===== src/rtl/win_check_ctrl.sv =====
// Five-in-a-row check sequencer: walks the board RAM outward from the last stone in 4 directions.
// Latency: 2 cycles per read (ISSUE, EVAL) plus INIT, NEXT_DIR and DONE cycles; 2 cycles for an off-board origin.
// Backpressure: none; start is taken only in IDLE, and start while busy or in the DONE cycle is dropped.
//
// Build option: define EXACT_FIVE_EN for the exact-five rule. Each side then walks up to WIN_LEN
// steps, and the win test (count == WIN_LEN) runs at the end of each direction. Without the
// macro, any run >= WIN_LEN wins and the scan exits at once.
//
// Ports:
//   clock_i, reset_i        rising-edge clock, synchronous active-high reset
//   start_i, x_i, y_i,      one-cycle request with the last stone's coordinate and colour
//   player_i                (0 -> cell code 01, 1 -> cell code 10)
//   mem_rd_o, mem_addr_o    board RAM read strobe and address (y*BOARD_W + x)
//   mem_rdata_i             cell code, valid the cycle after mem_rd_o
//   busy_o, done_o          scan in progress; one-cycle result-valid pulse
//   win_o, win_dir_o        result, held until the next accepted start
module win_check_ctrl #(
    parameter int BOARD_W = 15,
    parameter int BOARD_H = 15,
    parameter int WIN_LEN = 5,
    parameter int ADDR_W  = 8,
    parameter int COORD_W = 4
) (
    input  logic               clock_i,
    input  logic               reset_i,
    input  logic               start_i,
    input  logic [COORD_W-1:0] x_i,
    input  logic [COORD_W-1:0] y_i,
    input  logic               player_i,
    output logic               mem_rd_o,
    output logic [ADDR_W-1:0]  mem_addr_o,
    input  logic [1:0]         mem_rdata_i,
    output logic               busy_o,
    output logic               done_o,
    output logic               win_o,
    output logic [1:0]         win_dir_o
);

    // Two spare bits: one for sign, one so origin + WIN_LEN past the far edge cannot overflow.
    localparam int OFF_W  = COORD_W + 2;
    localparam int CNT_W  = $clog2(2*WIN_LEN+1);
    localparam int STEP_W = $clog2(WIN_LEN+1);
`ifdef EXACT_FIVE_EN
    localparam int STEP_LIM = WIN_LEN;
`else
    localparam int STEP_LIM = WIN_LEN - 1;
`endif
    localparam logic [STEP_W-1:0]       STEP_MAX = STEP_W'(STEP_LIM);
    localparam logic [CNT_W-1:0]        WIN_CNT  = CNT_W'(WIN_LEN);
    localparam logic [CNT_W-1:0]        CNT_SAT  = '1;
    localparam logic signed [OFF_W-1:0] BW_S     = OFF_W'(BOARD_W);
    localparam logic signed [OFF_W-1:0] BH_S     = OFF_W'(BOARD_H);

    typedef enum logic [2:0] {
        ST_IDLE, ST_INIT, ST_ISSUE, ST_EVAL, ST_NEXT_DIR, ST_DONE
    } state_t;

    // Read request for the cell the next ISSUE cycle targets; vld doubles as mem_rd.
    typedef struct packed {
        logic              vld;
        logic [ADDR_W-1:0] addr;
    } rd_req_t;

    state_t             state_q;
    logic [COORD_W-1:0] ox_q, oy_q;
    logic               player_q;
    logic [1:0]         dir_q;
    logic               neg_q;      // 0: walking the + side, 1: the - side
    logic [STEP_W-1:0]  step_q;
    logic [CNT_W-1:0]   count_q;
    rd_req_t            rd_req_q;
    logic               busy_q, done_q, win_q;
    logic [1:0]         win_dir_q;

    logic               match;
    logic [CNT_W-1:0]   count_inc;
    logic               win_now;
    logic               walk_on;
    logic               origin_bad;

    // Cell at origin + side*step*vec(dir); vld clear when it falls off the board.
    function automatic rd_req_t tgt(input logic [COORD_W-1:0] ox, input logic [COORD_W-1:0] oy,
                                    input logic [1:0] dir, input logic neg,
                                    input logic [STEP_W-1:0] step);
        logic signed [OFF_W-1:0] cx, cy, st;
        logic                    ypos;
        rd_req_t                 r;
        st = OFF_W'(step);
        cx = OFF_W'(ox);
        cy = OFF_W'(oy);
        // Every direction except vertical moves +x on the + side.
        if (dir != 2'd1) cx = neg ? cx - st : cx + st;
        // Anti-diagonal is the only direction whose + side moves -y.
        ypos = (dir != 2'd3) ^ neg;
        if (dir != 2'd0) cy = ypos ? cy + st : cy - st;
        r.vld  = !cx[OFF_W-1] && !cy[OFF_W-1] && (cx < BW_S) && (cy < BH_S);
        r.addr = r.vld ? ADDR_W'(cy) * ADDR_W'(BOARD_W) + ADDR_W'(cx) : '0;
        return r;
    endfunction

    assign match      = (mem_rdata_i == {player_q, ~player_q});
    assign count_inc  = (count_q == CNT_SAT) ? count_q : count_q + CNT_W'(1);
    assign walk_on    = match && (step_q != STEP_MAX);
    assign origin_bad = ($signed(OFF_W'(ox_q)) >= BW_S) || ($signed(OFF_W'(oy_q)) >= BH_S);
`ifdef EXACT_FIVE_EN
    assign win_now    = 1'b0;
`else
    assign win_now    = match && (count_inc >= WIN_CNT);
`endif

    always_ff @(posedge clock_i) begin
        if (reset_i) begin
            state_q   <= ST_IDLE;
            ox_q      <= '0;
            oy_q      <= '0;
            player_q  <= 1'b0;
            dir_q     <= 2'd0;
            neg_q     <= 1'b0;
            step_q    <= '0;
            count_q   <= '0;
            rd_req_q  <= '0;
            busy_q    <= 1'b0;
            done_q    <= 1'b0;
            win_q     <= 1'b0;
            win_dir_q <= 2'd0;
        end else begin
            case (state_q)
                ST_IDLE: begin
                    if (start_i) begin
                        ox_q      <= x_i;
                        oy_q      <= y_i;
                        player_q  <= player_i;
                        win_q     <= 1'b0;
                        win_dir_q <= 2'd0;
                        busy_q    <= 1'b1;
                        state_q   <= ST_INIT;
                    end
                end
                ST_INIT: begin
                    if (origin_bad) begin
                        busy_q  <= 1'b0;
                        done_q  <= 1'b1;
                        state_q <= ST_DONE;
                    end else begin
                        dir_q    <= 2'd0;
                        neg_q    <= 1'b0;
                        step_q   <= STEP_W'(1);
                        count_q  <= CNT_W'(1);
                        rd_req_q <= tgt(ox_q, oy_q, 2'd0, 1'b0, STEP_W'(1));
                        state_q  <= ST_ISSUE;
                    end
                end
                ST_ISSUE: begin
                    if (rd_req_q.vld) begin
                        rd_req_q.vld <= 1'b0;
                        state_q      <= ST_EVAL;
                    end else if (!neg_q) begin
                        neg_q    <= 1'b1;
                        step_q   <= STEP_W'(1);
                        rd_req_q <= tgt(ox_q, oy_q, dir_q, 1'b1, STEP_W'(1));
                    end else begin
                        state_q <= ST_NEXT_DIR;
                    end
                end
                ST_EVAL: begin
                    if (match) count_q <= count_inc;
                    if (win_now) begin
                        win_q     <= 1'b1;
                        win_dir_q <= dir_q;
                        busy_q    <= 1'b0;
                        done_q    <= 1'b1;
                        state_q   <= ST_DONE;
                    end else if (walk_on) begin
                        step_q   <= step_q + STEP_W'(1);
                        rd_req_q <= tgt(ox_q, oy_q, dir_q, neg_q, step_q + STEP_W'(1));
                        state_q  <= ST_ISSUE;
                    end else if (!neg_q) begin
                        neg_q    <= 1'b1;
                        step_q   <= STEP_W'(1);
                        rd_req_q <= tgt(ox_q, oy_q, dir_q, 1'b1, STEP_W'(1));
                        state_q  <= ST_ISSUE;
                    end else begin
                        state_q <= ST_NEXT_DIR;
                    end
                end
                ST_NEXT_DIR: begin
`ifdef EXACT_FIVE_EN
                    // Overlines fall through and the scan carries on.
                    if (count_q == WIN_CNT) begin
                        win_q     <= 1'b1;
                        win_dir_q <= dir_q;
                        busy_q    <= 1'b0;
                        done_q    <= 1'b1;
                        state_q   <= ST_DONE;
                    end else
`endif
                    if (dir_q == 2'd3) begin
                        busy_q  <= 1'b0;
                        done_q  <= 1'b1;
                        state_q <= ST_DONE;
                    end else begin
                        dir_q    <= dir_q + 2'd1;
                        neg_q    <= 1'b0;
                        step_q   <= STEP_W'(1);
                        count_q  <= CNT_W'(1);
                        rd_req_q <= tgt(ox_q, oy_q, dir_q + 2'd1, 1'b0, STEP_W'(1));
                        state_q  <= ST_ISSUE;
                    end
                end
                ST_DONE: begin
                    done_q  <= 1'b0;
                    state_q <= ST_IDLE;
                end
                default: state_q <= ST_IDLE;
            endcase
        end
    end

    assign mem_rd_o   = rd_req_q.vld;
    assign mem_addr_o = rd_req_q.addr;
    assign busy_o     = busy_q;
    assign done_o     = done_q;
    assign win_o      = win_q;
    assign win_dir_o  = win_dir_q;

endmodule


===== config.mk =====
export PLATFORM = asap7
export DESIGN_NAME = win_check_ctrl
export DESIGN_NICKNAME = d
export VERILOG_FILES = /design/src/rtl/win_check_ctrl.sv
export SDC_FILE = /design/constraint.sdc
export NUM_CORES = 1
export LEC_CHECK = 0
export BUFFER_PORTS_ARGS = -buffer_cell BUFx2_ASAP7_75t_R
export CORE_ASPECT_RATIO = 0.9
export CORE_MARGIN = 1
export CORE_UTILIZATION = 65
export CORNER = TC
export CTS_CLUSTER_SIZE = 24
export DETAILED_ROUTE_END_ITERATION = 10
export MAX_ROUTING_LAYER = M5
export PLACE_DENSITY = 0.83
export SYNTH_ARGS = -nofsm -noshare
export SYNTH_HDL_FRONTEND = slang
export SYNTH_SLANG_ARGS = --single-unit

===== constraint.sdc =====
# times in ps, capacitances in fF
create_clock -name clock_i -period 1353 [get_ports clock_i]
set_clock_uncertainty 15 [all_clocks]
set_input_delay 67.65 -clock clock_i [delete_from_list [all_inputs] [get_ports clock_i]]
set_output_delay 67.65 -clock clock_i [all_outputs]
set_load 3 [all_outputs]

* Yosys cells after proc, flatten, opt, wreduce, memory -nomap -nowiden
Cells that the tools add are included.
W data, S select, Z words.
** Cells by class
- Add/sub/neg operators :: 16
- Multipliers :: 5
- $lt $le $gt $ge :: 13
- Equal/unequal tests :: 26
- Multiplexer cells :: 98
- Bitwise logic cells :: 2
- Reduce and logical (&&, ||, !) cells :: 46
** Operators by type and width (count)
- $mux W6 :: 39
- $lt A6 B5 Y1 const B :: 9
- $mux W9 :: 6
- $mux W8 :: 6
- $mux W3 :: 14
- $add A8 B8 Y8 :: 5
- $pmux W9 S4 :: 1
- $mul A6 B5 Y8 const B :: 4
- $ne A2 B2 Y1 const B :: 13
- $logic_and A1 B1 Y1 :: 16
- $mux W4 :: 4
- $pmux W3 S5 :: 1
- $reduce_and A5 Y1 :: 3
- $mux W1 :: 14
- $pmux W1 S4 :: 3
- $pmux W3 S4 :: 1
- $pmux W4 S3 :: 1
- $reduce_bool A4 Y1 :: 3
- $add A4 B1 Y5 const B :: 2
- $add A4 B3 Y5 :: 2
- $sub A4 B1 Y5 const B :: 2
- $sub A4 B3 Y5 :: 2
- $ne A3 B3 Y1 const B :: 3
- $ge A4 B4 Y1 const B :: 2
- 30 further kinds :: 50
** Word-level totals
- Flip-flop bits (word level) :: 36
- Bits of input ports :: 14
- Output and inout port bits :: 14

* Logic depth before layout (Yosys ltp)
Gate-level depths: netlist (run 1).
- Depth in word-level cells :: 17
- Depth in mapped cells :: 23
- Gate-level depth less buffers :: 21

* Worst setup path after synthesis (run 1)
OpenSTA, ideal clock, no wires.
- Kind :: register to register
- From :: register step_q[1]
- To :: register rd_req_q (netlist bit mem_addr_o[7])
- Setup time :: 19.7 ps
- Arrival time :: 795.2 ps
- Data required time :: 1318.3 ps
- Slack :: 523.1 ps
- Stages on the path, launching flop included :: 22
- Path buffers :: 3
- Cells stage by stage :: DFFHQNx1 -> BUFx6f -> BUFx3 -> BUFx2 -> AOI211x1 -> OR4x1 -> NAND3x1 -> AND2x2 -> FAx1 -> NOR2x1 -> FAx1 -> NOR3x1 -> FAx1 -> INVx1 -> MAJx2 -> FAx1 -> XNOR2x2 -> XOR2x2 -> AO211x2 -> AND4x1 -> AND4x1 -> OA31x2
** On the way
- Word-level cells in the longest chain between the ends :: 16
** Ends and longest elaborated chain
- start: declaration :: line 69 : logic [STEP_W-1:0] step_q;
- start signal: assignment :: line 174 : step_q <= step_q + STEP_W'(1);
- branches (longest 16 deep; another with $mul A6 B5 Y8)
- end signal: assignment :: line 160 : rd_req_q <= tgt(ox_q, oy_q, dir_q, 1'b1, STEP_W'(1));
- end signal: assignment :: line 175 : rd_req_q <= tgt(ox_q, oy_q, dir_q, neg_q, step_q + STEP_W'(1));
- end signal: assignment :: line 180 : rd_req_q <= tgt(ox_q, oy_q, dir_q, 1'b1, STEP_W'(1));
- end: declaration :: line 71 : rd_req_t rd_req_q;
Several ways; the timed one is not identified. The select of a mux whose other input is x is not followed.
A chain may end at the register's enable or synchronous reset.

* Worst setup path after layout (run 1)
- From :: register oy_q[1]
- To :: register rd_req_q (netlist bit mem_addr_o[7])
** On the way
- Word-level cells in the longest chain between the ends :: 17
** Ends and longest elaborated chain
- start: declaration :: line 65 : logic [COORD_W-1:0] ox_q, oy_q;
- start signal: assignment :: line 131 : oy_q <= y_i;
- branches (longest 17 deep; another with $mul A6 B5 Y8)
Several ways; the timed one is not identified. The select of a mux whose other input is x is not followed.

==> metrics, run 1 <==
status=finished, final reports clean; Finished Cell Area=86.4 sq um; Worst Path Required=1385 ps; pwr/cell area=3410 mW/mm^2; Rows=39; remaining antenna violation count after routing=0; dominant cells by area after synthesis=XNOR2x2 (13%), DFFHQNx1 (12%), FAx1 (7.2%); Post-synth top flop=DFFHQNx1; WP data arrival=1035 ps; Most Frequent Cell on Critical Path=FAx1; Core Box Area=126 sq um; Worst Hold Class=in -> reg; ratio of cells with drive above 1 in the final layout=37.6%; largest net degree at the start of global routing=36; delay-heaviest family, CP=simple AND/OR/NAND/NOR gates; Yosys reg bits=36; DRT Wirelength=1790 um; most common cell in the netlist=INVx1; post-synthesis sequential area ratio=12.4%; Die W=14.0 um; Layout Cells excl Fill=791; CTS H-Tree Depth=2; Slew headroom=33.4%; nature of the critical path startpoint=flop; worst skew pair latency=58 ps; Hold Violations, Final=0; Starting Density=67.0%; critical path's largest stage delay=117 ps; # diodes=0; grt total ovfl=0; Detailed Place HPWL=1400 um; min Tclk post-route=1003 ps; P&R area growth vs syn=2.16%; fmax=997 MHz; DRC=0; via density per instance=8.36; Setup Fix Bufs, Post-CTS=0; via count=6,613; I/O pin total=28; GRT Total Usage=16.1%; # fillers=685; number of global-route vias before repair=5,821; Ys Warns=1; Mapped Cells=720; Hold Buf Count CTS=0; syn avg cell area=0.117 sq um; post-place setup slack=356 ps; worst-path cell chain=INVx1 > AO21x1 > AOI211x1 > OR4x1 > NAND3x1 > AND2x2 > FAx1 > NOR2x1 > FAx1 > NOR3x1 > FAx1 > INVx1 > MAJx2 > FAx1 > XNOR2x2 > XOR2x2 > AO211x2 > AND4x1 > AND4x1 > OA31x2; fin nets=756; clock root cell=BUFx4; GPL Wtd Cong=0.651; leading area contributor after synthesis=XNOR2x2; Netlist cell types=42; DR WL M3=907 um; Setup CP Type=reg -> reg; Die Height=12.8 um; top post-synthesis cells by count=INVx1 (75), XNOR2x2 (67), AO21x1 (54); slowest CP cell=DFFHQNx1; Cell Count Post-Placement=783; RSZ-0062 raised after global routing=no; Pleak=71.7 nW; Core Util, Final=68.4%; Tcrit/Tclk final=74.1%; CP bufs+invs=2; max-cap viol count=0; Final Max Slew Viols=0; cts bufs inserted=5; Post-Place Cell Area=85.5 sq um; Post-CTS Resized=0; clock slew at reported path FFs=23 ps; CP Max Fanout=23; WL M4=201 um; Max VDD drop=0.000844 V; top cell type's share of synthesized area=12.7%; syn nets=764; Final setup viols=0; Clock Sinks=36; number of port buffers=27; CP endpoint kind=flop; asr flop ratio synth=0%; 1st-pass router iterations=6; first-pass GRT wire length=2890 um; Slew @ Worst Pin=213 ps; 1st-iter DRT viols=264; mapped cell area=84.5 sq um; Clock Path Buffers=2; M2 WL=644 um; WL per Instance=2.26 um; setup TNS=0 ps; die area=180 sq um; Setup WS post-layout=350 ps; CTS tree=built
[where the power goes]
| part | internal (W) | switching [W] | total, W |
|---|---|---|---|
| Sequential | 0.0000386 | 0.0000100 | 0.0000486 |
| Clock | 0.0000108 | 0.0000115 | 0.0000223 |
| Combinational | 0.000114 | 0.000109 | 0.000223 |
[cell type report]
class	instances	area, sq um	area share [%]
multi-input combinational	560	67.0	77.5
sequential	36	10.5	12.2
inverter	79	3.53	4.09
tap	78	2.27	2.63
timing repair buffer	30	2.23	2.58
clock buffer	7	0.787	0.912
clock inverter	1	0.0729	0.0844
[placed cells by master, fill, tap and decap left out, drive strengths merged, types with 11 or more instances in the layout]
cell type   n
DFFHQN     36
AO32       11
AO21       54
FA         30
OAI21      12
AOI221     11
NAND2      29
OA21       35
OR4        19
AND3       37
OA211      26
XNOR2      68
OR3        27
OR2        25
INV        80
XOR2       15
AND4       11
NOR2       28
AND2       42
AOI21      18
BUF        37
[worst register-to-register path, stage by stage (launching register included)]
cell and delay (ps):
DFFHQNx1 117, INVx1 118, AO21x1 40, AOI211x1 24, OR4x1 60, NAND3x1 35
AND2x2 40, FAx1 112, NOR2x1 34, FAx1 66, NOR3x1 31, FAx1 28
INVx1 19, MAJx2 32, FAx1 24, XNOR2x2 45, XOR2x2 37, AO211x2 24
AND4x1 30, AND4x1 34, OA31x2 27
[per-layer routing]
metal	global-route usage [%]	vias up	share of wire (%)
M1	-	2447	-
M2	29.5	3601	36
M3	25.7	516	51
M4	2.45	49	11
M5	2.16	0	1.9
M6	-	0	0
M7	-	-	0
[through the flow]
stage | hold slack [ps] | total power (W)
after floorplan | 41.6 | 0.000254
after global placement | 43.5 | 0.000269
after detailed placement | 44.9 | 0.000273
after CTS | 29.3 | 0.000294
after global routing | 29.3 | 0.000306
final | 29.8 | 0.000294
[cells by family (layout without fill, tap and decap cells)]
group | Yosys count | after routing | share of synthesized area [%]
DFF | 36 | 36 | 12.4
xor gates and xnor gates | 83 | 83 | 15.8
and+or+nand+nor | 234 | 234 | 26.0
buffers and inverters | 124 | 117 | 8.36
adders and majority gates | 36 | 36 | 8.17
AOI/OAI and AO/OA | 207 | 207 | 29.3
[flip-flops by register name, indices dropped and copies added (netlist names), 2 cells and up]
register and flops:
oy_q 4, ox_q 4, mem_addr_o 8, count_q 4, state_q 3, dir_q 2
win_dir_o 2, step_q 3
[path summary, 6_finish.rpt]
path,start,endpoint,slack (ps),depth (start not counted)
setup reg to reg,oy_q[1],mem_addr_o[7],350,20
setup / recovery,oy_q[1],mem_addr_o[7],350,20
hold / removal,reset_i,busy_o,30,2
hold reg to reg,busy_o,busy_o,44,1
No activity file was read; power rests on OpenSTA's default activity.
==> run 2: changes to the inputs <==
CORE_UTILIZATION = 63   (was 65)
PLACE_DENSITY = 0.8   (was 0.83)
clock period = 980 ps   (was 1353 ps; I/O delays follow)
==> metrics, run 2 (synthesis results as in run 1) <==
Clock Path Buffers=2; CTS tree=built; Setup Fix Bufs, Post-CTS=0; footprint of the multi-input gates=67.0 sq um; largest net degree at the start of global routing=36; Slew headroom=51.7%; Worst Hold Class=in -> reg; CTS H-Tree Depth=2; worst skew pair latency=59 ps; Final Max Slew Viols=0; remaining antenna violation count after routing=0; Layout Cells excl Fill=803; pwr/cell area=4700 mW/mm^2; 1st-iter DRT viols=218; via density per instance=8.34; P&R area growth vs syn=3.33%; first-pass GRT wire length=2970 um; Hold Buf Count CTS=0; setup TNS=0 ps; Clock Sinks=36; GRT Total Usage=16.4%; Detailed Place HPWL=1460 um; Starting Density=64.4%; GPL Wtd Cong=0.652; Final setup viols=0; Max VDD drop=0.00126 V; hold depth=2; Die Height=13.0 um; max FFs per register=8; number of port buffers=27; cts bufs inserted=5; clock slew at reported path FFs=23 ps; worst hold endpoint=busy_o; setup slack, reg-to-reg=99 ps; DRT Wirelength=1870 um; fmax=1140 MHz; # diodes=0; WL per Instance=2.33 um; nature of the critical path startpoint=flop; CP endpoint kind=flop; 1st-pass router iterations=4; hold_sp=reset_i; Min Hold Slack=8.46 ps; Setup CP Type=reg -> reg; DRC=0; Worst Path Required=1014 ps; commonest non-fill, non-tap cell in the layout=INVx1; min Tclk post-route=881 ps; Cell Count Post-Placement=795; Hold Violations, Final=0; sequential standard cell area=10.5 sq um; via count=6,701; die area=185 sq um; Post-CTS Resized=0; status=finished, final reports clean; reg-to-reg startpoint=dir_q[1]; clock root cell=BUFx4; most frequent cells in the layout=INVx1 (75), XNOR2x2 (67), AO21x1 (54), AND2x2 (42); Tcrit/Tclk final=89.9%; # fillers=727; number of global-route vias before repair=5,921; RSZ-0062 raised after global routing=no; Rows=40; I/O pin total=28; Pleak=73.3 nW; Slew @ Worst Pin=155 ps; RR Endpoint=mem_addr_o[7]; Core Util, Final=66.6%; WP data arrival=915 ps; max-cap viol count=0; Worst Reg2Reg Path Length in Cells=20; Die W=14.2 um; ratio of cells with drive above 1 in the final layout=38.5%; Core Box Area=131 sq um; fin nets=766; CP Max Fanout=16; grt total ovfl=0
## run 2: worst max path at each step
stage          startpoint             to  slack (ps)
6_report         dir_q[1]  mem_addr_o[7]          99
4_1_cts          dir_q[1]  mem_addr_o[7]         103
2_1_floorplan   step_q[1]  mem_addr_o[7]         150
3_3_place_gp     dir_q[1]  mem_addr_o[7]         114
3_5_place_dp     dir_q[1]  mem_addr_o[7]         103
5_1_grt          dir_q[1]  mem_addr_o[7]          71
## run 2: per-layer routing
| metal | GRT usage [%] | wire [um] | up-vias |
|---|---|---|---|
| M2 | 30.4 | 666 | 3727 |
| M6 | - | 0 | 0 |
| M3 | 26.0 | 960 | 471 |
| M7 | - | 0 | - |
| M5 | 1.60 | 27 | 0 |
| M1 | - | - | 2466 |
| M4 | 2.83 | 214 | 37 |
## run 2: layout make-up
cell class,instances,area share [%]
clock buffer,7,0.901
clock inverter,1,0.0834
inverter,79,4.04
multi-input combinational,560,76.7
sequential,36,12.0
tap,80,2.67
timing repair buffer,40,3.62
## run 2: where the power goes
part | internal (W) | switching, W
combinational | 0.000160 | 0.000158
sequential | 0.0000533 | 0.00000890
clock | 0.0000149 | 0.0000159
total | 0.000228 | 0.000182
## run 2: stage by stage
stage | setup slack (ps) | instance area [sq um] | power [W]
floorplan | 150 | 84.5 | 0.000350
global placement | 114 | 86.5 | 0.000376
detailed placement | 103 | 86.5 | 0.000380
CTS | 103 | 87.4 | 0.000410
global route | 70.9 | 87.4 | 0.000426
finish | 99.2 | 87.4 | 0.000410
## run 2: critical path, stage by stage (launching register included)
cell and delay, ps:
DFFHQNx1 110, NOR3x1 42, OR2x2 37, AND3x1 23, OR4x1 51, NAND3x1 35
AND2x2 40, FAx1 71, XOR2x2 49, FAx1 62, NOR3x1 31, FAx1 28
INVx1 19, MAJx2 31, FAx1 26, XNOR2x2 46, XOR2x2 37, AO211x2 25
AND4x1 30, AND4x1 33, OA31x2 27
